**config.mk**
```make
export PLATFORM = ihp-sg13g2
export DESIGN_NAME = dm_port_arbiter_flat
export DESIGN_NICKNAME = d
export VERILOG_FILES = /design/src/rtl/dm_port_arbiter_if.sv /design/src/rtl/dm_port_arbiter.sv /design/src/flat_wrapper.sv
export SDC_FILE = /design/constraint.sdc
export NUM_CORES = 1
export LEC_CHECK = 0
export BUFFER_PORTS_ARGS = -buffer_cell sg13g2_buf_1
export CORE_MARGIN = 20
export CORE_UTILIZATION = 45
export DETAILED_ROUTE_END_ITERATION = 8
export GPL_TIMING_DRIVEN = 0
export PLACE_DENSITY = 0.78
export SYNTH_ARGS = -nofsm -noshare
export SYNTH_HDL_FRONTEND = slang
export SYNTH_SLANG_ARGS = --single-unit
```
**constraint.sdc**
```tcl
create_clock -name clk -period 1.4 [get_ports clk]
set_input_delay 0.07 -clock clk [delete_from_list [all_inputs] [get_ports clk]]
set_output_delay 0.07 -clock clk [all_outputs]
set_load 0.005 [all_outputs]
```
**src/rtl/dm_port_arbiter_if.sv**
```systemverilog
// Bundle of the two pipeline data-memory ports and the shared RAM port
// seen by dm_port_arbiter. The slave modport is the arbiter's view. The
// master modport is the environment's view: the two pipelines plus the
// RAM read-data return.
interface dm_port_arbiter_if #(
  parameter int ADDR_W = 9,
  parameter int DATA_W = 16
);

  logic              p0_req;
  logic              p0_we;
  logic [ADDR_W-1:0] p0_addr;
  logic [DATA_W-1:0] p0_wdata;
  logic              p0_stall;
  logic              p0_rvalid;
  logic [DATA_W-1:0] p0_rdata;

  logic              p1_req;
  logic              p1_we;
  logic [ADDR_W-1:0] p1_addr;
  logic [DATA_W-1:0] p1_wdata;
  logic              p1_stall;
  logic              p1_rvalid;
  logic [DATA_W-1:0] p1_rdata;

  logic [ADDR_W-1:0] mem_addr;
  logic [DATA_W-1:0] mem_wdata;
  logic              mem_write;
  logic [DATA_W-1:0] mem_rdata;

  modport slave (
    input  p0_req, p0_we, p0_addr, p0_wdata,
    input  p1_req, p1_we, p1_addr, p1_wdata,
    input  mem_rdata,
    output p0_stall, p0_rvalid, p0_rdata,
    output p1_stall, p1_rvalid, p1_rdata,
    output mem_addr, mem_wdata, mem_write
  );

  modport master (
    output p0_req, p0_we, p0_addr, p0_wdata,
    output p1_req, p1_we, p1_addr, p1_wdata,
    output mem_rdata,
    input  p0_stall, p0_rvalid, p0_rdata,
    input  p1_stall, p1_rvalid, p1_rdata,
    input  mem_addr, mem_wdata, mem_write
  );

endinterface

```
**src/rtl/dm_port_arbiter.sv**
```systemverilog
// dm_port_arbiter: shares one single-port synchronous data RAM between
// pipelines p0 and p1.
// - At most one access is granted per cycle; the losing port sees stall.
// - Read data returns one cycle after the grant. In that cycle it is passed
//   straight through from the RAM and also captured into a per-port hold
//   register, so rdata keeps showing the last read value afterwards.
// - FIXED_PRIO = 0 selects round-robin; FIXED_PRIO = 1 lets p1 always win.
// Optional feature, guarded by the macro DM_ARB_READ_SHARE_EN:
//   When both ports read the same address in the same cycle, both are
//   granted together and neither stalls. The round-robin pointer is not
//   moved in that case.
module dm_port_arbiter #(
  parameter int ADDR_W     = 9,
  parameter int DATA_W     = 16,
  parameter int FIXED_PRIO = 0
) (
  input logic              clk,
  input logic              rst,
  dm_port_arbiter_if.slave bus
);

  // last_grant: 0 = p0 won the most recent grant, 1 = p1 won it.
  logic              last_grant_q, last_grant_d;
  logic [1:0]        rd_pend_q, rd_pend_d;
  logic [DATA_W-1:0] hold0_q, hold0_d;
  logic [DATA_W-1:0] hold1_q, hold1_d;

  logic share;
  logic gnt0, gnt1;

`ifdef DM_ARB_READ_SHARE_EN
  // Two reads of the same word can be served by a single RAM access.
  always_comb begin
    share = bus.p0_req & bus.p1_req & ~bus.p0_we & ~bus.p1_we &
            (bus.p0_addr == bus.p1_addr);
  end
`else
  // Without read sharing, every conflict goes through normal arbitration.
  always_comb begin
    share = 1'b0;
  end
`endif

  // Grant selection. While reset is high nothing is granted, so the RAM
  // never sees a write during reset.
  always_comb begin
    gnt0 = 1'b0;
    gnt1 = 1'b0;
    if (!rst) begin
      if (share) begin
        gnt0 = 1'b1;
        gnt1 = 1'b1;
      end else if (bus.p0_req && bus.p1_req) begin
        if (FIXED_PRIO != 0) begin
          gnt1 = 1'b1;
        end else if (last_grant_q) begin
          gnt0 = 1'b1;
        end else begin
          gnt1 = 1'b1;
        end
      end else begin
        gnt0 = bus.p0_req;
        gnt1 = bus.p1_req;
      end
    end
  end

  // Stall each port that is requesting this cycle but was not granted.
  always_comb begin
    bus.p0_stall = bus.p0_req & ~gnt0;
    bus.p1_stall = bus.p1_req & ~gnt1;
  end

  // Steer the granted port onto the RAM. When idle, drive zeros. In the
  // shared-read case both addresses are equal and neither is a write, so
  // picking p1 is harmless.
  always_comb begin
    bus.mem_addr  = '0;
    bus.mem_wdata = '0;
    bus.mem_write = 1'b0;
    if (gnt1) begin
      bus.mem_addr  = bus.p1_addr;
      bus.mem_wdata = bus.p1_wdata;
      bus.mem_write = bus.p1_we;
    end else if (gnt0) begin
      bus.mem_addr  = bus.p0_addr;
      bus.mem_wdata = bus.p0_wdata;
      bus.mem_write = bus.p0_we;
    end
  end

  // Next state:
  // - Move the round-robin pointer on every real grant (not on a shared read).
  // - Flag granted reads as pending for exactly the next cycle.
  // - Capture the returning read data into the hold registers.
  always_comb begin
    last_grant_d = last_grant_q;
    if (!share && (gnt0 || gnt1)) begin
      last_grant_d = gnt1;
    end
    rd_pend_d = {gnt1 & ~bus.p1_we, gnt0 & ~bus.p0_we};
    hold0_d   = rd_pend_q[0] ? bus.mem_rdata : hold0_q;
    hold1_d   = rd_pend_q[1] ? bus.mem_rdata : hold1_q;
  end

  // State registers. Reset clears pending reads so no rvalid can appear
  // after reset, and the pointer starts at p1 so p0 wins the first conflict.
  always_ff @(posedge clk or posedge rst) begin
    if (rst) begin
      last_grant_q <= 1'b1;
      rd_pend_q    <= 2'b00;
      hold0_q      <= '0;
      hold1_q      <= '0;
    end else begin
      last_grant_q <= last_grant_d;
      rd_pend_q    <= rd_pend_d;
      hold0_q      <= hold0_d;
      hold1_q      <= hold1_d;
    end
  end

  // Read return: pass the RAM data through in the cycle after the grant;
  // otherwise show the last value read.
  always_comb begin
    bus.p0_rvalid = rd_pend_q[0];
    bus.p1_rvalid = rd_pend_q[1];
    bus.p0_rdata  = rd_pend_q[0] ? bus.mem_rdata : hold0_q;
    bus.p1_rdata  = rd_pend_q[1] ? bus.mem_rdata : hold1_q;
  end

endmodule
```
**src/flat_wrapper.sv**
```systemverilog
// flat-port wrapper written by rule: the top's interface ports become plain ports
module dm_port_arbiter_flat 
#(
  parameter int ADDR_W     = 9,
  parameter int DATA_W     = 16,
  parameter int FIXED_PRIO = 0
)
  (clk, rst, bus_p0_req, bus_p0_we, bus_p0_addr, bus_p0_wdata, bus_p1_req, bus_p1_we, bus_p1_addr, bus_p1_wdata, bus_mem_rdata, bus_p0_stall, bus_p0_rvalid, bus_p0_rdata, bus_p1_stall, bus_p1_rvalid, bus_p1_rdata, bus_mem_addr, bus_mem_wdata, bus_mem_write);
  dm_port_arbiter_if #(.ADDR_W(ADDR_W), .DATA_W(DATA_W)) bus_i ();
  input logic clk;
  input logic rst;
  input wire logic [$bits(bus_i.p0_req)-1:0] bus_p0_req;
  input wire logic [$bits(bus_i.p0_we)-1:0] bus_p0_we;
  input wire logic [$bits(bus_i.p0_addr)-1:0] bus_p0_addr;
  input wire logic [$bits(bus_i.p0_wdata)-1:0] bus_p0_wdata;
  input wire logic [$bits(bus_i.p1_req)-1:0] bus_p1_req;
  input wire logic [$bits(bus_i.p1_we)-1:0] bus_p1_we;
  input wire logic [$bits(bus_i.p1_addr)-1:0] bus_p1_addr;
  input wire logic [$bits(bus_i.p1_wdata)-1:0] bus_p1_wdata;
  input wire logic [$bits(bus_i.mem_rdata)-1:0] bus_mem_rdata;
  output wire logic [$bits(bus_i.p0_stall)-1:0] bus_p0_stall;
  output wire logic [$bits(bus_i.p0_rvalid)-1:0] bus_p0_rvalid;
  output wire logic [$bits(bus_i.p0_rdata)-1:0] bus_p0_rdata;
  output wire logic [$bits(bus_i.p1_stall)-1:0] bus_p1_stall;
  output wire logic [$bits(bus_i.p1_rvalid)-1:0] bus_p1_rvalid;
  output wire logic [$bits(bus_i.p1_rdata)-1:0] bus_p1_rdata;
  output wire logic [$bits(bus_i.mem_addr)-1:0] bus_mem_addr;
  output wire logic [$bits(bus_i.mem_wdata)-1:0] bus_mem_wdata;
  output wire logic [$bits(bus_i.mem_write)-1:0] bus_mem_write;
  assign bus_i.p0_req = bus_p0_req;
  assign bus_i.p0_we = bus_p0_we;
  assign bus_i.p0_addr = bus_p0_addr;
  assign bus_i.p0_wdata = bus_p0_wdata;
  assign bus_i.p1_req = bus_p1_req;
  assign bus_i.p1_we = bus_p1_we;
  assign bus_i.p1_addr = bus_p1_addr;
  assign bus_i.p1_wdata = bus_p1_wdata;
  assign bus_i.mem_rdata = bus_mem_rdata;
  assign bus_p0_stall = bus_i.p0_stall;
  assign bus_p0_rvalid = bus_i.p0_rvalid;
  assign bus_p0_rdata = bus_i.p0_rdata;
  assign bus_p1_stall = bus_i.p1_stall;
  assign bus_p1_rvalid = bus_i.p1_rvalid;
  assign bus_p1_rdata = bus_i.p1_rdata;
  assign bus_mem_addr = bus_i.mem_addr;
  assign bus_mem_wdata = bus_i.mem_wdata;
  assign bus_mem_write = bus_i.mem_write;
  dm_port_arbiter #(.ADDR_W(ADDR_W), .DATA_W(DATA_W), .FIXED_PRIO(FIXED_PRIO)) u_core (.clk(clk), .rst(rst), .bus(bus_i));
endmodule
```
==> flow_summary_export.csv, run 1 <==
group,metric,value,unit
synth,synth_compound_area_share,7.72,%
power_and_ir_drop,leakagePower,182,nW
detailed_routing,dr_wl_metal4,272,um
synth,ys_warn_count,1,
detailed_routing,drt-total-wl,9630,um
floorplan,fp-row-count,22,
timing,relSlewSlack,90.5,%
synth,synth_xor_area_share,0,%
synth,synth_mux_area_share,16.5,%
min_path,hp-class,"primary input to register",
detailed_routing,via_count,1936,
critical_path,crit_family,"buffers and inverters",
critical_path,cp-startpoint,"u_core.last_grant_q",
critical_path,worstPathArrival,1.22,ns
global_route,antenna_found_initial,0,
critical_path,cp_cell_sequence,"nand2b_2 -> buf_8 -> buf_4 -> buf_16 -> buf_2 -> nand3_1 -> a21oi_1 -> buf_1",
timing,fin_skew,0.00399,ns
critical_path,critPathBufInv,5,
global_route,grt_max_degree,9,
timing,rsz0062_at_grt,"false",
placed_design,placement.io_buffers,132,
global_route,first_global_vias,2037,
critical_path,endpoint_kind,"output port",
timing,hold_violations,0,
global_route,grt_overflow_total,0,
finish,antennaDiodeCount,0,
critical_path,r2r_start,"u_core.rd_pend_q[0]",
synth,synth_cells,178,
timing,fmax,777,MHz
min_path,hold_depth,2,
finish,multi_input_area,1390,um^2
placed_design,place_inst,333,
synth,netlist_area,3530,um^2
placed_design,place_ws,0.0928,ns
detailed_routing,via_per_inst,5.55,
floorplan,tap_cells,0,
detailed_routing,drcViolationCount,0,
synth,synth_nets,250,
finish,utilization,66.1,%
critical_path,cp.depth,8,
timing,drv_fanout,0,
power_and_ir_drop,ir_worst_vdd,3940,uV
cts,cts_buffers,9,
power_and_ir_drop,total_power,2.80,mW
finish,design_area,4860,um^2
timing,maxSlewViolCount,0,
detailed_routing,wl_metal2,5340,um
cts,path_clk_slew,0.04,ns
finish,final_cell_mix,"buf_1, nand3_1, dfrbpq_1",
detailed_routing,firstDrtPassIters,4,
detailed_routing,first_iter_violations,106,
synth,ys_seq_elements,35,
placed_design,place_area,4650,um^2
synth,synth-simple-area-share,15.1,%
flow_run,cap_violations,0,
cts,cts_tree,"built",
placed_design,dpl.hpwl,8250,um
critical_path,rr_worst_depth,4,
timing,worstMarginPinSlew,0.239,ns
critical_path,criticalPathCategory,"register to output port",
floorplan,die-area,16500,um^2
critical_path,cp_data_required_time,1.33,ns
critical_path,slowest_stage,"dfrbpq_2",
floorplan,start_util,48.0,%
finish,register_area,1720,um^2
min_path,hold_start,"bus_mem_rdata[13]",
detailed_routing,wire_per_inst,27.6,um
timing,hold-worst-slack,0.0649,ns
outcome,status,"completed",
floorplan,fp.dieW,129,um
finish,layout-drive-gt1-share,9.74,%
critical_path,crit_path_max_incr_delay,0.20,ns
cts,cts_root_buf,"buf_4",
synth,ys_seq_area_share,48.6,%
finish,nets,418,
synth,synth_comb_area_leader,"multiplexers",
detailed_routing,wl_metal3,4020,um
timing,fin_setup_tns,0,ns
detailed_routing,highest_layer,"Metal4",
cts,cts.sinks,35,
critical_path,cp-start-kind,"register",
cts,insertion_delay,0.22,ns
finish,syn2layout_area_growth,37.7,%
floorplan,design.core.area,7340,um^2
global_route,grt_pass1_wl,14500,um
power_and_ir_drop,pwr_density_cell,577,nW/um^2
floorplan,fp.dieH,129,um
timing,setup_ws,0.113,ns
detailed_routing,ant_nets,0,
critical_path,path_max_fanout,8,
cts,cts_max_level,3,
synth,avgSynthCellArea,19.8,um^2
finish,layout_commonest_cell,"buf_1",
placed_design,gp_congestion,0.618,
finish,instances_no_fill,349,
synth,synth_cell_type_count,17,
floorplan,pin_count,134,
cts,clk_path_buf_depth,2,
timing,report.final.setup_viol,0,
global_route,grtUsageTotal,8.22,%
finish,nFillCells,399,
timing,post-route-period-util,91.9,%
timing,fin_crit,1.29,ns
[where the power goes]
group | total (mW) | internal [mW] | switching, mW
Sequential | 1.69 | 1.64 | 0.0429
Clock | 0.474 | 0.246 | 0.228
Combinational | 0.642 | 0.347 | 0.295
[synth_stat cells]
master	n	share of area (%)
a21oi_1	27	6.9
nor4_1	1	0.31
nor3_1	1	0.26
buf_1	1	0.21
dfrbpq_1	35	49
nand2b_2	1	0.41
inv_1	4	0.62
buf_16	2	2.6
buf_8	10	6.7
nand3_1	52	13
mux2_1	32	16
buf_2	3	0.77
buf_4	3	1.2
nand2_1	1	0.21
nor2b_1	1	0.26
o21ai_1	3	0.77
nand2_2	1	0.31
[worst register-to-register path, delay by kind of cell, from the launching register on]
kind / cells / stage delay [ns]
buf+inv: 3 / 0.48
mux: 1 / 0.22
flops: 1 / 0.19
[registers in the layout, summed over array words and instances, names as in the netlist]
| name | count |
|---|---|
| u_core.hold0_q | 16 |
| u_core.hold1_q | 16 |
| u_core.last_grant_q | 1 |
| u_core.rd_pend_q | 2 |
[routing by layer]
layer   track usage, %  vias to the layer above
Metal5               0                        -
Metal4           0.144                        0
Metal1               -                     1010
Metal3            12.2                       53
Metal2            21.7                      873
[path summary, 6_finish.rpt]
| check | end | slack [ns] |
|---|---|---|
| setup / recovery | bus_mem_wdata[8] | 0.11 |
| hold / removal | u_core.hold0_q[13] | 0.06 |
| setup reg to reg | u_core.hold0_q[11] | 0.39 |
| hold reg to reg | u_core.hold0_q[0] | 0.32 |
| max in group asynchronous | u_core.hold0_q[14] | 0.84 |
| min in group asynchronous | u_core.hold1_q[2] | 0.20 |
[cells by family after synthesis]
group	count (synthesis)
simple gates	58
flops	35
mux	32
compound gates	30
buf+inv	23
[area by class of cell]
cell class                 count  share of cell area (%)
buffer                        19                    8.33
clock buffer                   9                    2.69
clock inverter                 5                   0.560
inverter                       4                   0.448
multi-input combinational    120                    28.5
sequential                    35                    35.3
timing repair buffer         157                    24.1
[timing repair]
item	4_1_cts	5_1_grt
setup buffers	0	0
pin swaps	0	1
hold buffers	2	0
endpoints found under the hold margin	2	0
setup endpoints to repair	16	17
gates resized for setup	3	3
(Power assumes the default switching activity.)
==> run 2: changes to the inputs <==
Settings changed: ABC_AREA from default to 1, CORE_UTILIZATION 45 to 44.
==> flow_summary_export.csv, run 2 <==
group,metric,value,unit
placed_design,place_ws,0.300,ns
min_path,hp-class,"primary input to register",
global_route,grt_busiest_layer,"Metal2",
finish,final_cell_mix,"buf_1, nand3_1, dfrbpq_1",
finish,layout-drive-gt1-share,9.33,%
floorplan,tap_cells,0,
timing,hold-worst-slack,0.0614,ns
finish,syn2layout_area_growth,40.0,%
power_and_ir_drop,leakagePower,185,nW
critical_path,worstPathArrival,1.19,ns
min_path,hold_depth,2,
finish,register_area,1710,um^2
detailed_routing,wire_per_inst,26.5,um
global_route,grt_overflow_total,0,
critical_path,cp-start-kind,"register",
global_route,grt_max_degree,9,
global_route,grt_use_metal3,13.3,%
global_route,gr-usage-metal4,0,%
global_route,first_global_vias,1924,
timing,fin_crit,1.26,ns
placed_design,dpl.hpwl,7770,um
timing,maxSlewViolCount,0,
power_and_ir_drop,total_power,2.71,mW
finish,utilization,64.4,%
detailed_routing,drt-total-wl,9080,um
timing,worstMarginPinSlew,0.233,ns
cts,insertion_delay,0.22,ns
global_route,antenna_found_initial,0,
timing,setup_ws,0.144,ns
synth,ys.flop_type,"dfrbpq_1",
detailed_routing,firstDrtPassIters,4,
placed_design,gp_congestion,0.627,
synth,ys_warn_count,1,
floorplan,die-area,16000,um^2
finish,layout_commonest_cell,"buf_1",
critical_path,rr_worst_depth,4,
placed_design,place_inst,327,
cts,cts_buffers,9,
cts,cts_root_buf,"buf_4",
synth,ys_seq_area_share,52.2,%
synth,synth.top_cell.area_share,52.2,%
critical_path,endpoint_kind,"output port",
synth,synth_cell_type_count,13,
finish,nFillCells,374,
power_and_ir_drop,pwr_density_cell,590,nW/um^2
critical_path,r2r_start,"u_core.rd_pend_q[0]",
floorplan,design.core.area,7150,um^2
synth,synthTopCellsByArea,"dfrbpq_1, mux2_1, nand3_1",
synth,ys_seq_elements,35,
synth,synth_most_common_cell,"nand3_1",
outcome,status,"completed",
detailed_routing,via_per_inst,5.24,
timing,fmax,796,MHz
synth,synth_mux_area_share,17.7,%
floorplan,fp.dieH,126,um
min_path,hold_start,"bus_mem_rdata[5]",
cts,cts_tree,"built",
timing,rsz0062_at_grt,"false",
cts,path_clk_slew,0.04,ns
floorplan,pin_count,134,
timing,fin_setup_tns,0,ns
finish,reg.largest.list,"u_core.hold0_q x16, u_core.hold1_q x16, u_core.rd_pend_q x2",
detailed_routing,first_iter_violations,79,
timing,drv_fanout,0,
cts,clk_path_buf_depth,2,
floorplan,start_util,46.0,%
timing,report.final.setup_viol,0,
synth,synth-simple-area-share,22.7,%
synth,netlist_area,3290,um^2
global_route,grtUsageTotal,7.84,%
floorplan,fp-row-count,22,
power_and_ir_drop,ir_worst_vdd,8810,uV
synth,avgSynthCellArea,19.0,um^2
timing,relSlewSlack,90.7,%
timing,fin_skew,0.00455,ns
critical_path,reg2reg_slack,0.42,ns
synth,synth_compound_area_share,0.828,%
synth,yosys-top-cells-count,"nand3_1, dfrbpq_1, mux2_1",
finish,instances_no_fill,343,
finish,multi_input_area,1360,um^2
critical_path,reg2reg_to,"u_core.hold0_q[5]",
placed_design,placement.io_buffers,133,
finish,design_area,4600,um^2
timing,post-route-period-util,89.7,%
finish,antennaDiodeCount,0,
detailed_routing,drcViolationCount,0,
cts,cts_setup_buffers,0,
synth,synth_comb_area_leader,"simple AND/OR/NAND/NOR gates",
finish,nets,412,
cts,cts.sinks,35,
global_route,grt_pass1_wl,13400,um
flow_run,cap_violations,0,
synth,synth_xor_area_share,0,%
cts,cts_max_level,3,
min_path,hold_path_end,"u_core.hold1_q[5]",
synth,synth_top_cell_by_area,"dfrbpq_1",
detailed_routing,ant_nets,0,
critical_path,cp_data_required_time,1.33,ns
synth,synth_cells,173,
synth,synth_nets,245,
timing,hold_violations,0,
critical_path,path_max_fanout,8,
placed_design,place_area,4400,um^2
floorplan,fp.dieW,126,um
detailed_routing,via_count,1798,
critical_path,criticalPathCategory,"register to output port",
global_route,metal2_usage,18.7,%
-- run 2: cell count changes after synthesis, sizes merged, moves of 3 or more --
cell   delta
a21oi    -24
buf       -7
nand2    +28
nor2      +5
o21ai     -3
-- run 2: worst max path at each step --
stage | start | endpoint | slack, ns | depth (start not counted)
after CTS | u_core.rd_pend_q[1] | bus_p1_rdata[14] | 0.06 | 5
final | u_core.last_grant_q | bus_mem_wdata[1] | 0.14 | 8
after floorplan | rst | u_core.hold0_q[0] | 0.49 | 1
after global placement | rst | bus_p1_stall | 0.16 | 4
after global routing | u_core.last_grant_q | bus_mem_wdata[9] | 0.03 | 8
after detailed placement | bus_p0_req | bus_mem_wdata[12] | 0.30 | 9
-- run 2: logic make-up (layout without fill, tap and decap cells) --
| family | after synthesis | count (layout) |
|---|---|---|
| AOI/OAI and AO/OA | 3 | 3 |
| buffers and inverters | 16 | 186 |
| DFF | 35 | 35 |
| muxes | 32 | 32 |
| and+or+nand+nor | 87 | 87 |
-- run 2: layer usage --
layer / vias up / routed length [um]
Metal2: 815 / 4560
Metal4: 0 / 49
Metal3: 17 / 4470
Metal5: - / 0
Metal1: 966 / -
-- run 2: area by class of cell --
type,count,area share (%)
sequential,35,37.3
multi-input combinational,122,29.5
timing repair buffer,156,25.1
buffer,12,3.98
clock buffer,9,2.84
inverter,4,0.710
clock inverter,5,0.592
-- run 2: report_power, final --
group | internal, mW | switching, mW
Clock | 0.246 | 0.222
Sequential | 1.64 | 0.0396
Combinational | 0.289 | 0.274
-- run 2: worst max-delay path: stages, from the launching register on --
cell and delay (ns):
dfrbpq_1 0.22, inv_1 0.05, nand2_2 0.05, buf_2 0.13, buf_2 0.11, buf_1 0.16, nand3_1 0.11, nand2_1 0.05
buf_1 0.09
-- run 2: repair_timing --
action / CTS / global route
hold buffers: 2 / 0
endpoints found under the hold margin: 2 / 0
setup endpoints to repair: 0 / 19
resized for setup: 0 / 3
